File: src/rtl/col_parity_restore_pkg.sv
// Shared widths, bit-index helper and FSM encoding for the column-parity restore block.
// No logic of its own.
// Imported by the restore datapath and its slice sub-module.
package col_parity_restore_pkg;

    localparam int SLICE_W = 25;
    localparam int PAR_W   = 5;

    typedef enum logic [2:0] {
        ST_IDLE,
        ST_FIRST,
        ST_STREAM,
        ST_WRAP,
        ST_DRAIN
    } state_t;

    function automatic int bit_idx(input int x, input int y);
        return x + 5 * y;
    endfunction

endpackage

File: src/rtl/col_parity_restore_slice.sv
// Undo the column-parity mix on one slice and check the recovered column parities.
// Latency: combinational.
// Backpressure: none, pure function of its inputs.
module col_parity_restore_slice
    import col_parity_restore_pkg::*;
(
    input  logic [SLICE_W-1:0] s,
    input  logic [PAR_W-1:0]   c,
    input  logic [PAR_W-1:0]   p,
    output logic [SLICE_W-1:0] r,
    output logic               mismatch
);

    logic [PAR_W-1:0] col;

    always_comb begin
        r   = '0;
        col = '0;
        for (int x = 0; x < 5; x++) begin
            for (int y = 0; y < 5; y++) begin
                r[bit_idx(x, y)] = s[bit_idx(x, y)] ^ c[(x + 4) % 5] ^ p[(x + 1) % 5];
            end
        end
        // The restored slice must reproduce the parity it was restored with.
        for (int x = 0; x < 5; x++) begin
            for (int y = 0; y < 5; y++) begin
                col[x] = col[x] ^ r[bit_idx(x, y)];
            end
        end
        mismatch = |(col ^ c);
    end

endmodule

File: src/rtl/col_parity_restore.sv
// Recovers a theta-mixed state slice by slice; slice 0 is held and emitted last.
// Latency: 1 cycle from slice acceptance to out_valid.
// Backpressure: single output register; in_ready drops while the output is held.
module col_parity_restore
    import col_parity_restore_pkg::*;
#(
    parameter int NSLICE = 64,
    parameter int IDX_W  = 6
) (
    input  logic               clk,
    input  logic               rst,
    input  logic               start,
    input  logic               in_valid,
    output logic               in_ready,
    input  logic [SLICE_W-1:0] in_slice,
    input  logic [PAR_W-1:0]   in_par,
    output logic               out_valid,
    input  logic               out_ready,
    output logic [SLICE_W-1:0] out_slice,
    output logic [IDX_W-1:0]   out_index,
    output logic               busy,
    output logic               finish,
    output logic               parity_err
);

    state_t state_q, state_d;

    logic [IDX_W-1:0]   z_cnt;
    logic [SLICE_W-1:0] hold_slice;
    logic [PAR_W-1:0]   hold_par;
    logic [PAR_W-1:0]   prev_par;

    logic               out_free;
    logic               out_fire;
    logic               take_start;
    logic               take_first;
    logic               take_stream;
    logic               load_out;
    logic               wrap_sel;
    logic               done;

    logic [SLICE_W-1:0] rs_s;
    logic [PAR_W-1:0]   rs_c;
    logic [SLICE_W-1:0] rs_out;
    logic               rs_err;

    assign out_free = !out_valid || out_ready;
    assign out_fire = out_valid && out_ready;

    always_ff @(posedge clk) begin
        if (rst) begin
            state_q <= ST_IDLE;
        end else begin
            state_q <= state_d;
        end
    end

    always_comb begin
        state_d     = state_q;
        in_ready    = 1'b0;
        take_start  = 1'b0;
        take_first  = 1'b0;
        take_stream = 1'b0;
        load_out    = 1'b0;
        wrap_sel    = 1'b0;
        done        = 1'b0;
        case (state_q)
            ST_IDLE: begin
                if (start) begin
                    take_start = 1'b1;
                    state_d    = ST_FIRST;
                end
            end
            ST_FIRST: begin
                in_ready = 1'b1;
                if (in_valid) begin
                    take_first = 1'b1;
                    state_d    = ST_STREAM;
                end
            end
            ST_STREAM: begin
                in_ready = out_free;
                if (in_valid && out_free) begin
                    take_stream = 1'b1;
                    load_out    = 1'b1;
                    if (z_cnt == IDX_W'(NSLICE - 1)) begin
                        state_d = ST_WRAP;
                    end
                end
            end
            ST_WRAP: begin
                // Slice 0 needs C[.][NSLICE-1], only known once the last slice arrived.
                wrap_sel = 1'b1;
                if (out_free) begin
                    load_out = 1'b1;
                    state_d  = ST_DRAIN;
                end
            end
            ST_DRAIN: begin
                if (out_fire) begin
                    done    = 1'b1;
                    state_d = ST_IDLE;
                end
            end
            default: state_d = ST_IDLE;
        endcase
    end

    assign rs_s = wrap_sel ? hold_slice : in_slice;
    assign rs_c = wrap_sel ? hold_par   : in_par;

    col_parity_restore_slice u_slice (
        .s        (rs_s),
        .c        (rs_c),
        .p        (prev_par),
        .r        (rs_out),
        .mismatch (rs_err)
    );

    always_ff @(posedge clk) begin
        if (rst) begin
            z_cnt      <= '0;
            hold_slice <= '0;
            hold_par   <= '0;
            prev_par   <= '0;
            out_valid  <= 1'b0;
            out_slice  <= '0;
            out_index  <= '0;
            busy       <= 1'b0;
            finish     <= 1'b0;
            parity_err <= 1'b0;
        end else begin
            finish <= 1'b0;
            if (take_start) begin
                parity_err <= 1'b0;
                busy       <= 1'b1;
            end
            if (take_first) begin
                hold_slice <= in_slice;
                hold_par   <= in_par;
                prev_par   <= in_par;
                z_cnt      <= IDX_W'(1);
            end
            if (take_stream) begin
                prev_par <= in_par;
                z_cnt    <= z_cnt + IDX_W'(1);
            end
            if (load_out) begin
                out_slice <= rs_out;
                out_index <= wrap_sel ? '0 : z_cnt;
                out_valid <= 1'b1;
                if (rs_err) begin
                    parity_err <= 1'b1;
                end
            end else if (out_fire) begin
                out_valid <= 1'b0;
            end
            if (done) begin
                busy   <= 1'b0;
                finish <= 1'b1;
            end
        end
    end

endmodule

File: config.mk
export PLATFORM = ihp-sg13g2
export DESIGN_NAME = col_parity_restore
export DESIGN_NICKNAME = d
export VERILOG_FILES = /design/src/rtl/col_parity_restore_pkg.sv /design/src/rtl/col_parity_restore_slice.sv /design/src/rtl/col_parity_restore.sv
export SDC_FILE = /design/constraint.sdc
export NUM_CORES = 1
export LEC_CHECK = 0
export BUFFER_PORTS_ARGS = -buffer_cell sg13g2_buf_2
export CAP_MARGIN = 25
export CORE_ASPECT_RATIO = 0.7
export CORE_MARGIN = 22
export CORE_UTILIZATION = 55
export CTS_CLUSTER_SIZE = 5
export DETAILED_ROUTE_END_ITERATION = 12
export PLACE_DENSITY = 0.87
export SETUP_SLACK_MARGIN = 0.3
export SYNTH_ARGS = -nofsm -noshare
export SYNTH_HDL_FRONTEND = slang
export SYNTH_SLANG_ARGS = --single-unit
File: constraint.sdc
create_clock -name clk -period 1.4 [get_ports clk]
set_input_delay 0.07 -clock clk [delete_from_list [all_inputs] [get_ports clk]]
set_output_delay 0.07 -clock clk [all_outputs]
set_load 0.03 [all_outputs]
==> results of run 1 <==
==> worst paths after layout <==
kind | startpoint | endpoint | cells after the start
worst max register to register | state_q[0] | parity_err | 8
worst max-delay path | state_q[0] | parity_err | 8
worst min register to register | busy | busy | 2
worst min-delay path | in_slice[5] | hold_slice[5] | 3
==> power by group through the flow <==
stage / sequential [mW] / combinational (mW) / clock (mW)
4_1_cts: 3.32 / 1.10 / 2.62
6_report: 3.33 / 1.37 / 2.64
3_3_place_gp: 3.34 / 0.949 / 0
3_5_place_dp: 3.35 / 0.979 / 0
2_1_floorplan: 3.37 / 0.715 / 0
5_1_grt: 3.34 / 1.44 / 2.75
==> cells by family after synthesis <==
family / count (synthesis) / share of synthesized area [%]
mux: 14 / 2.72
simple gates: 217 / 20.1
flops: 79 / 41.4
buf+inv: 57 / 7.18
compound gates: 85 / 8.67
xor+xnor: 128 / 19.9
other cells: 1 / 0.0776
==> cells in the mapped netlist (all sizes together) <==
cell type / n / area (um2)
nor2b: 10 / 98.0
mux2: 14 / 254
or2: 1 / 9.07
inv: 6 / 38.1
or3: 1 / 12.7
a22oi: 8 / 86.8
nand3b: 3 / 38.1
a221oi: 1 / 14.5
nor2: 87 / 639
nor3: 30 / 417
nand2: 67 / 486
and3: 3 / 38.1
nand3: 5 / 45.4
dfrbpq: 79 / 3870
buf: 51 / 633
a21o: 4 / 50.8
xnor2: 90 / 1310
o21ai: 11 / 99.8
nand2b: 2 / 18.1
xor2: 38 / 552
a21oi: 61 / 559
and2: 5 / 45.4
nand4: 3 / 32.7
tiehi: 1 / 7.26
==> area by class of cell <==
cell class | count | area (um2)
multi-input cells | 444 | 5100
clock inverters | 1 | 5.44
repair buffers | 191 | 2330
clock buffers | 31 | 851
flip-flops and latches | 79 | 3890
tie cells | 79 | 573
fillers | 591 | 3670
inverters | 6 | 38.1
==> per-stage QoR <==
step                instance area [um2]  setup slack, ns  std cells
floorplan                          9920            0.323        659
finish                            12800           0.0220        831
global route                      12800           0.0148        831
CTS                               12000            0.203        812
global placement                  10300         0.000553        733
detailed placement                10300          -0.0597        733
==> worst max-delay path, delay by kind of cell, from the launching register on <==
kind            cells  cell delay, ns
mux                 1            0.18
buf+inv             2            0.25
flops               1            0.20
simple gates        2            0.25
compound gates      3            0.37
==> layout by cell type (no fill, tap or decap), drive strengths merged, types with 24 or more instances in the layout <==
master and n:
nor2 87, xor2 38, dfrbpq 79, buf 198, a21oi 61, tiehi 79
dlygate4sd3 24, nand2 67, xnor2 90, nor3 30
==> per-layer routing <==
layer | routed length, um | global-route usage, %
Metal2 | 12100 | 22.4
Metal3 | 11200 | 15.6
Metal4 | 2870 | 0.434
Metal5 | 80 | 0
==> registers in the layout (all words and copies together) (netlist names) <==
| name | count |
|---|---|
| state_q | 3 |
| hold_par | 5 |
| out_valid | 1 |
| finish | 1 |
| out_index | 6 |
| z_cnt | 6 |
| busy | 1 |
| prev_par | 5 |
| out_slice | 25 |
| hold_slice | 25 |
| parity_err | 1 |
==> repair_timing <==
item	4_1_cts	5_1_grt
endpoints found under the setup margin	74	75
gates resized for setup	46	114
endpoints found under the hold margin	26	0
pin swaps	10	39
setup buffers	23	19
hold buffers	24	0
==> reports/metrics.yaml, run 1 <==
run_status:
  outcome: "finished with violations"
  violations: "fanout limit"
floorplan:
  dieArea_mm2: 0.0306
  die_w_um: 200
  die_h_um: 153
  floorplan.initialDensity_pct: 56.8
  io_pins: 71
  core_mm2: 0.0165
  rows: 28
  taps: 0
clock_network:
  cts_made_buffers: 17
  htreeDepth: 4
  insertion_delay_ns: 0.30
  clkTransAtPathRegs_ns: 0.03
  clkSinkCount: 79
  cts_tree: "done"
  clk_path_buf_depth: 2
  cts_root_buf: "buf_8"
timing:
  tightest_slew_ns: 0.262
  rsz0062_at_grt: "yes"
  setup_tns_ns: 0
  finalHoldViolCount: 0
  slew_viol_final: 0
  fin_skew_ns: 0.0109
  relSlewSlack_pct: 89.6
  fin_crit_sh_pct: 98.4
  setup_viol: 0
  hold_ws_ns: 0.0249
  finalCriticalPeriod_ns: 1.38
  drv_fanout: 1
  fmax_ghz: 0.726
power:
  internal_power_mw: 5.69
  power.density_mw_per_mm2: 574
  p_switching_mw: 1.64
  worst_ir_drop_vdd_mv: 10.5
  swShare_pct: 22.4
  combPwrFrac_pct: 18.7
  clkPwrFrac_pct: 36.0
  p_leak_nw: 353
  seq_power_share_pct: 45.4
  p_total_mw: 7.33
drt:
  dr.pass1.iters: 5
  wl_per_cell_um: 31.6
  remaining_drc_errors: 0
  vias: 5272
  ant_nets: 0
  viasPerCell: 6.34
  drt_iter0_markers: 488
  drt-total-wl_um: 26200
hold_path:
  hp-class: "in -> reg"
logic_synthesis:
  syn_area_mm2: 0.00935
  ys_seq_area_share_pct: 41.4
  synthCells: 581
  synth_area_per_cell_um2: 16.1
  yosys_warnings: 1
  synth-seq-cells: 79
  synth.distinct_cells: 32
placed_design:
  place_congestion: 0.512
  hpwlAfterDp_um: 15500
  io_buffers: 70
global_routing:
  grt_pass1_wl_um: 32600
  gr-total-overflow: 0
  grt_max_degree: 17
  grt_pass1_vias: 4809
  track_usage_pct: 9.41
  antenna_found_initial: 0
job:
  max_cap_violations: 0
critical_path:
  crit_type: "reg -> reg"
  crit_fanout: 5
  endpoint_kind: "flip-flop"
  worst_path_max_delay_cell: "dfrbpq_2"
  worstPathArrival_ns: 1.53
  crit_chain: "nand3b_1, buf_4, buf_2, nand2b_1, mux2_1, a21o_1, a22oi_1, a221oi_1"
  r2r_slack_ns: 0.02
  max_stage_delay_ns: 0.20
  cp-start-kind: "flip-flop"
  required_ns: 1.56
finish:
  area_delta_synth_final_pct: 36.7
  n_antenna_cell: 0
  drive_gt1_share_pct: 29.0
  fin_nets: 853
  fin_util_pct: 77.7
Power figures use the tool's default switching activity.
==> inputs of run 2 (changes only) <==
Settings changed: BUFFER_PORTS_ARGS -buffer_cell sg13g2_buf_2 to -buffer_cell sg13g2_buf_1.
==> reports/metrics.yaml, run 2 (synthesized netlist as in run 1, its figures left out) <==
timing:
  setup_tns_ns: 0
  drv_fanout: 1
  fmax_ghz: 0.743
  slew_viol_final: 0
  finalHoldViolCount: 0
  relSlewSlack_pct: 90.9
  rsz0062_at_grt: "yes"
  tightest_slew_ns: 0.228
  fin_crit_sh_pct: 96.2
  setup_viol: 0
  finalCriticalPeriod_ns: 1.35
  fin_skew_ns: 0.00887
critical_path:
  endpoint_kind: "flip-flop"
  reg2reg_from: "state_q[1]"
  required_ns: 1.56
  max_stage_delay_ns: 0.20
  worstPathArrival_ns: 1.51
  critPathLaunch: "state_q[1]"
  cp-start-kind: "flip-flop"
  crit_fanout: 7
  crit_chain: "nand3b_1, buf_8, buf_1, nor2_1, nand4_1, a22oi_1, a221oi_1"
  worst_path_max_delay_cell: "dfrbpq_2"
  crit_type: "reg -> reg"
  rr_worst_depth: 7
finish:
  drive_gt1_share_pct: 18.6
  mostFrequentLayoutCells: "142 x buf_1, 90 x xnor2_1, 79 x tiehi"
  area_delta_synth_final_pct: 34.9
  fin_nets: 857
  n_fill_cell: 600
  n_antenna_cell: 0
  final_common_cell: "buf_1"
  final_cell_count_no_fill: 835
  top_regs: "hold_slice: 25 flops, out_slice: 25 flops"
  fin_util_pct: 76.6
global_routing:
  gr-total-overflow: 0
  antenna_found_initial: 0
  track_usage_pct: 9.50
  grt_pass1_wl_um: 32800
  grt_pass1_vias: 4884
  grt_max_degree: 17
floorplan:
  die_w_um: 200
  floorplan.initialDensity_pct: 56.8
  core_mm2: 0.0165
  dieArea_mm2: 0.0306
  rows: 28
  die_h_um: 153
  io_pins: 71
  taps: 0
power:
  power.density_mw_per_mm2: 579
  worst_ir_drop_vdd_mv: 10.4
  p_leak_nw: 356
  p_total_mw: 7.30
placed_design:
  place_congestion: 0.514
  io_buffers: 70
  hpwlAfterDp_um: 15600
  dp_cells: 742
drt:
  drt-metal2-wl_um: 12300
  drt-total-wl_um: 25900
  dr.pass1.iters: 5
  wl_metal3_um: 11000
  wl_per_cell_um: 31.0
  vias: 5189
  remaining_drc_errors: 0
  ant_nets: 0
  drt_iter0_markers: 465
  viasPerCell: 6.21
  metal4_length_um: 2380
clock_network:
  clkSinkCount: 79
  insertion_delay_ns: 0.31
  clk_path_buf_depth: 2
  clkTransAtPathRegs_ns: 0.03
  cts_made_buffers: 17
  htreeDepth: 4
  cts_tree: "done"
  cts_root_buf: "buf_8"
hold_path:
  hp-class: "in -> reg"
  worstHoldStart: "in_slice[19]"
  holdPathStages: 3
job:
  max_cap_violations: 0
run_status:
  outcome: "finished with violations"
  violations: "fanout limit"
==> run 2: through the flow <==
| step | hold WS [ns] | setup slack (ns) | area, um2 |
|---|---|---|---|
| final | 0.0217 | 0.0539 | 12600 |
| after global routing | -0.0135 | -0.0699 | 12600 |
| after CTS | 0.000524 | 0.215 | 12000 |
| after detailed placement | 0.266 | -0.00642 | 10300 |
| after global placement | 0.258 | 0.0875 | 10300 |
| after floorplan | 0.176 | 0.323 | 9920 |
==> run 2: path summary, 6_finish.rpt <==
path,slack (ns),to
min reg2reg,0.30,busy
max reg2reg,0.05,parity_err
max,0.05,parity_err
min,0.02,hold_slice[19]
==> run 2: what timing repair did <==
item | in CTS | in global routing
setup endpoints to repair | 72 | 71
endpoints found under the hold margin | 19 | 3
hold buffers | 19 | 3
setup buffers | 23 | 16
resized for setup | 68 | 72
pin swaps | 22 | 35
==> run 2: final cells by class <==
class	count	area [um2]	share of cell area, %
tie cells	79	573	4.55
multi-input cells	444	5030	39.9
clock inverters	1	5.44	0.0432
repair buffers	195	2220	17.6
inverters	6	45.4	0.360
clock buffers	31	851	6.75
flip-flops and latches	79	3890	30.8
==> run 2: critical path: cells and delay by family, from the launching register on <==
| family | cells | cell delay, ns |
|---|---|---|
| buf+inv | 2 | 0.28 |
| flops | 1 | 0.20 |
| compound gates | 2 | 0.25 |
| simple gates | 3 | 0.47 |
==> run 2: metal layers <==
layer	GRT usage [%]	part of all wire [%]	vias to the layer above
Metal1	-	-	2352
Metal4	0.520	9.2	19
Metal3	15.5	42	370
Metal2	22.6	48	2448
Metal5	0.161	0.66	-
==> run 2: power breakdown <==
group          internal (mW)  total (mW)  switching (mW)
clock                   1.83        2.65           0.826
sequential              3.24        3.32          0.0804
combinational          0.585        1.32           0.737
total                   5.65        7.30            1.64
==> inputs of run 3 (changes only) <==
==> constraint.sdc (replaced) <==
create_clock -name clk -period 1.4 [get_ports clk]
set_input_delay 0.14 -clock clk [delete_from_list [all_inputs] [get_ports clk]]
set_output_delay 0.14 -clock clk [all_outputs]
set_load 0.03 [all_outputs]
==> reports/metrics.yaml, run 3 (synthesized netlist as in run 1, its figures left out) <==
timing:
  hold_ws_ns: 0.0383
  finalHoldViolCount: 0
  slew_viol_final: 0
  drv_fanout: 1
  setup_tns_ns: 0
  rsz0062_at_grt: "yes"
  finalWorstSetupSlack_ns: 0.0953
  fin_skew_ns: 0.00385
  relSlewSlack_pct: 89.3
  tightest_slew_ns: 0.267
  fmax_ghz: 0.766
  fin_crit_sh_pct: 93.2
  finalCriticalPeriod_ns: 1.30
  setup_viol: 0
clock_network:
  cts_made_buffers: 17
  clk_path_buf_depth: 2
  hold_buffers: 0
  insertion_delay_ns: 0.30
  cts_tree: "done"
  clkSinkCount: 79
  clkTransAtPathRegs_ns: 0.03
  cts_root_buf: "buf_8"
  htreeDepth: 4
hold_path:
  hp-class: "in -> reg"
global_routing:
  grt_pass1_wl_um: 34500
  metal4_usage_pct: 0.708
  track_usage_pct: 10.1
  gr-total-overflow: 0
  grt_pass1_vias: 4898
  busiest_layer: "Metal2"
  antenna_found_initial: 0
  use_metal3_pct: 16.4
  grt_use_metal2_pct: 23.7
  grt_max_degree: 17
finish:
  final_common_cell: "buf_1"
  mostFrequentLayoutCells: "137 x buf_1, 90 x xnor2_1, 79 x tiehi"
  regArea_mm2: 0.00388
  area_delta_synth_final_pct: 31.5
  n_antenna_cell: 0
  final_cell_area_mm2: 0.0123
  multi_input_area_mm2: 0.00509
  n_fill_cell: 627
  drive_gt1_share_pct: 21.1
  fin_nets: 832
  top_regs: "hold_slice: 25 flops, out_slice: 25 flops"
floorplan:
  floorplan.initialDensity_pct: 56.8
  core_mm2: 0.0165
  rows: 28
  die_w_um: 200
  dieArea_mm2: 0.0306
  die_h_um: 153
  taps: 0
  io_pins: 71
critical_path:
  required_ns: 1.56
  crit_fanout: 7
  cp-start-kind: "flip-flop"
  endpoint_kind: "flip-flop"
  worstPathArrival_ns: 1.46
  crit_type: "reg -> reg"
job:
  max_cap_violations: 0
drt:
  viasPerCell: 6.44
  vias: 5215
  metal4_length_um: 3390
  ant_nets: 0
  remaining_drc_errors: 0
  drt-metal2-wl_um: 11800
  wl_metal3_um: 11400
  drt-total-wl_um: 26800
  drt_iter0_markers: 667
  wl_per_cell_um: 33.0
  dr.pass1.iters: 5
run_status:
  outcome: "finished with violations"
  violations: "fanout limit"
power:
  p_leak_nw: 371
  power.density_mw_per_mm2: 594
  p_total_mw: 7.31
  worst_ir_drop_vdd_mv: 8.16
placed_design:
  io_buffers: 70
  post_dp_cell_area_mm2: 0.0104
  place_congestion: 0.520
  hpwlAfterDp_um: 16000
  preCtsSetupSlack_ns: 0.0926
[run 3: cell count changes in the layout (fill, tap and decap cells not counted), sizes merged]
cell	change
dlygate4sd3	-22
buf	-3
[run 3: worst paths after layout]
path	depth (start not counted)	slack [ns]	from	end
worst max-delay path	8	0.1	state_q[0]	prev_par[2]
worst min-delay path	3	0.04	in_slice[7]	hold_slice[7]
worst max register to register	8	0.1	state_q[0]	prev_par[2]
worst min register to register	2	0.31	out_slice[1]	out_slice[1]
[run 3: repair_timing]
| item | CTS | global route |
|---|---|---|
| setup buffers | 15 | 14 |
| setup endpoints to repair | 75 | 74 |
| gates resized for setup | 92 | 67 |
| pin swaps | 37 | 37 |
[run 3: worst max-delay path, stage by stage (launching register included)]
cell      delay (ns)
dfrbpq_2        0.21
buf_8           0.09
nor2_2          0.10
mux2_1          0.15
nand3_1         0.13
buf_8           0.13
buf_16          0.08
mux2_1          0.14
nor2b_1         0.13
[run 3: per-layer routing]
layer	share of wire [%]	up-vias
Metal5	0.67	-
Metal4	13	25
Metal3	43	494
Metal2	44	2384
Metal1	-	2312
[run 3: through the flow]
| step | utilization, % | std cells |
|---|---|---|
| 2_1_floorplan | - | 659 |
| 3_3_place_gp | 62.9 | 747 |
| 3_5_place_dp | 63.0 | 749 |
| 4_1_cts | 71.9 | 796 |
| 5_1_grt | 74.7 | 810 |
| 6_report | 74.7 | 810 |
[run 3: where the power goes]
part	switching [mW]	internal, mW
Clock	0.827	1.82
Sequential	0.0874	3.24
Combinational	0.749	0.576
Total	1.66	5.64
[run 3: layout make-up]
cell class | instances | share of cell area [%]
Multi-Input combinational cell | 444 | 41.4
Sequential cell | 79 | 31.6
Timing Repair Buffer | 170 | 15.0
Clock buffer | 31 | 6.92
Tie cell | 79 | 4.66
Inverter | 6 | 0.369
Clock inverter | 1 | 0.0443
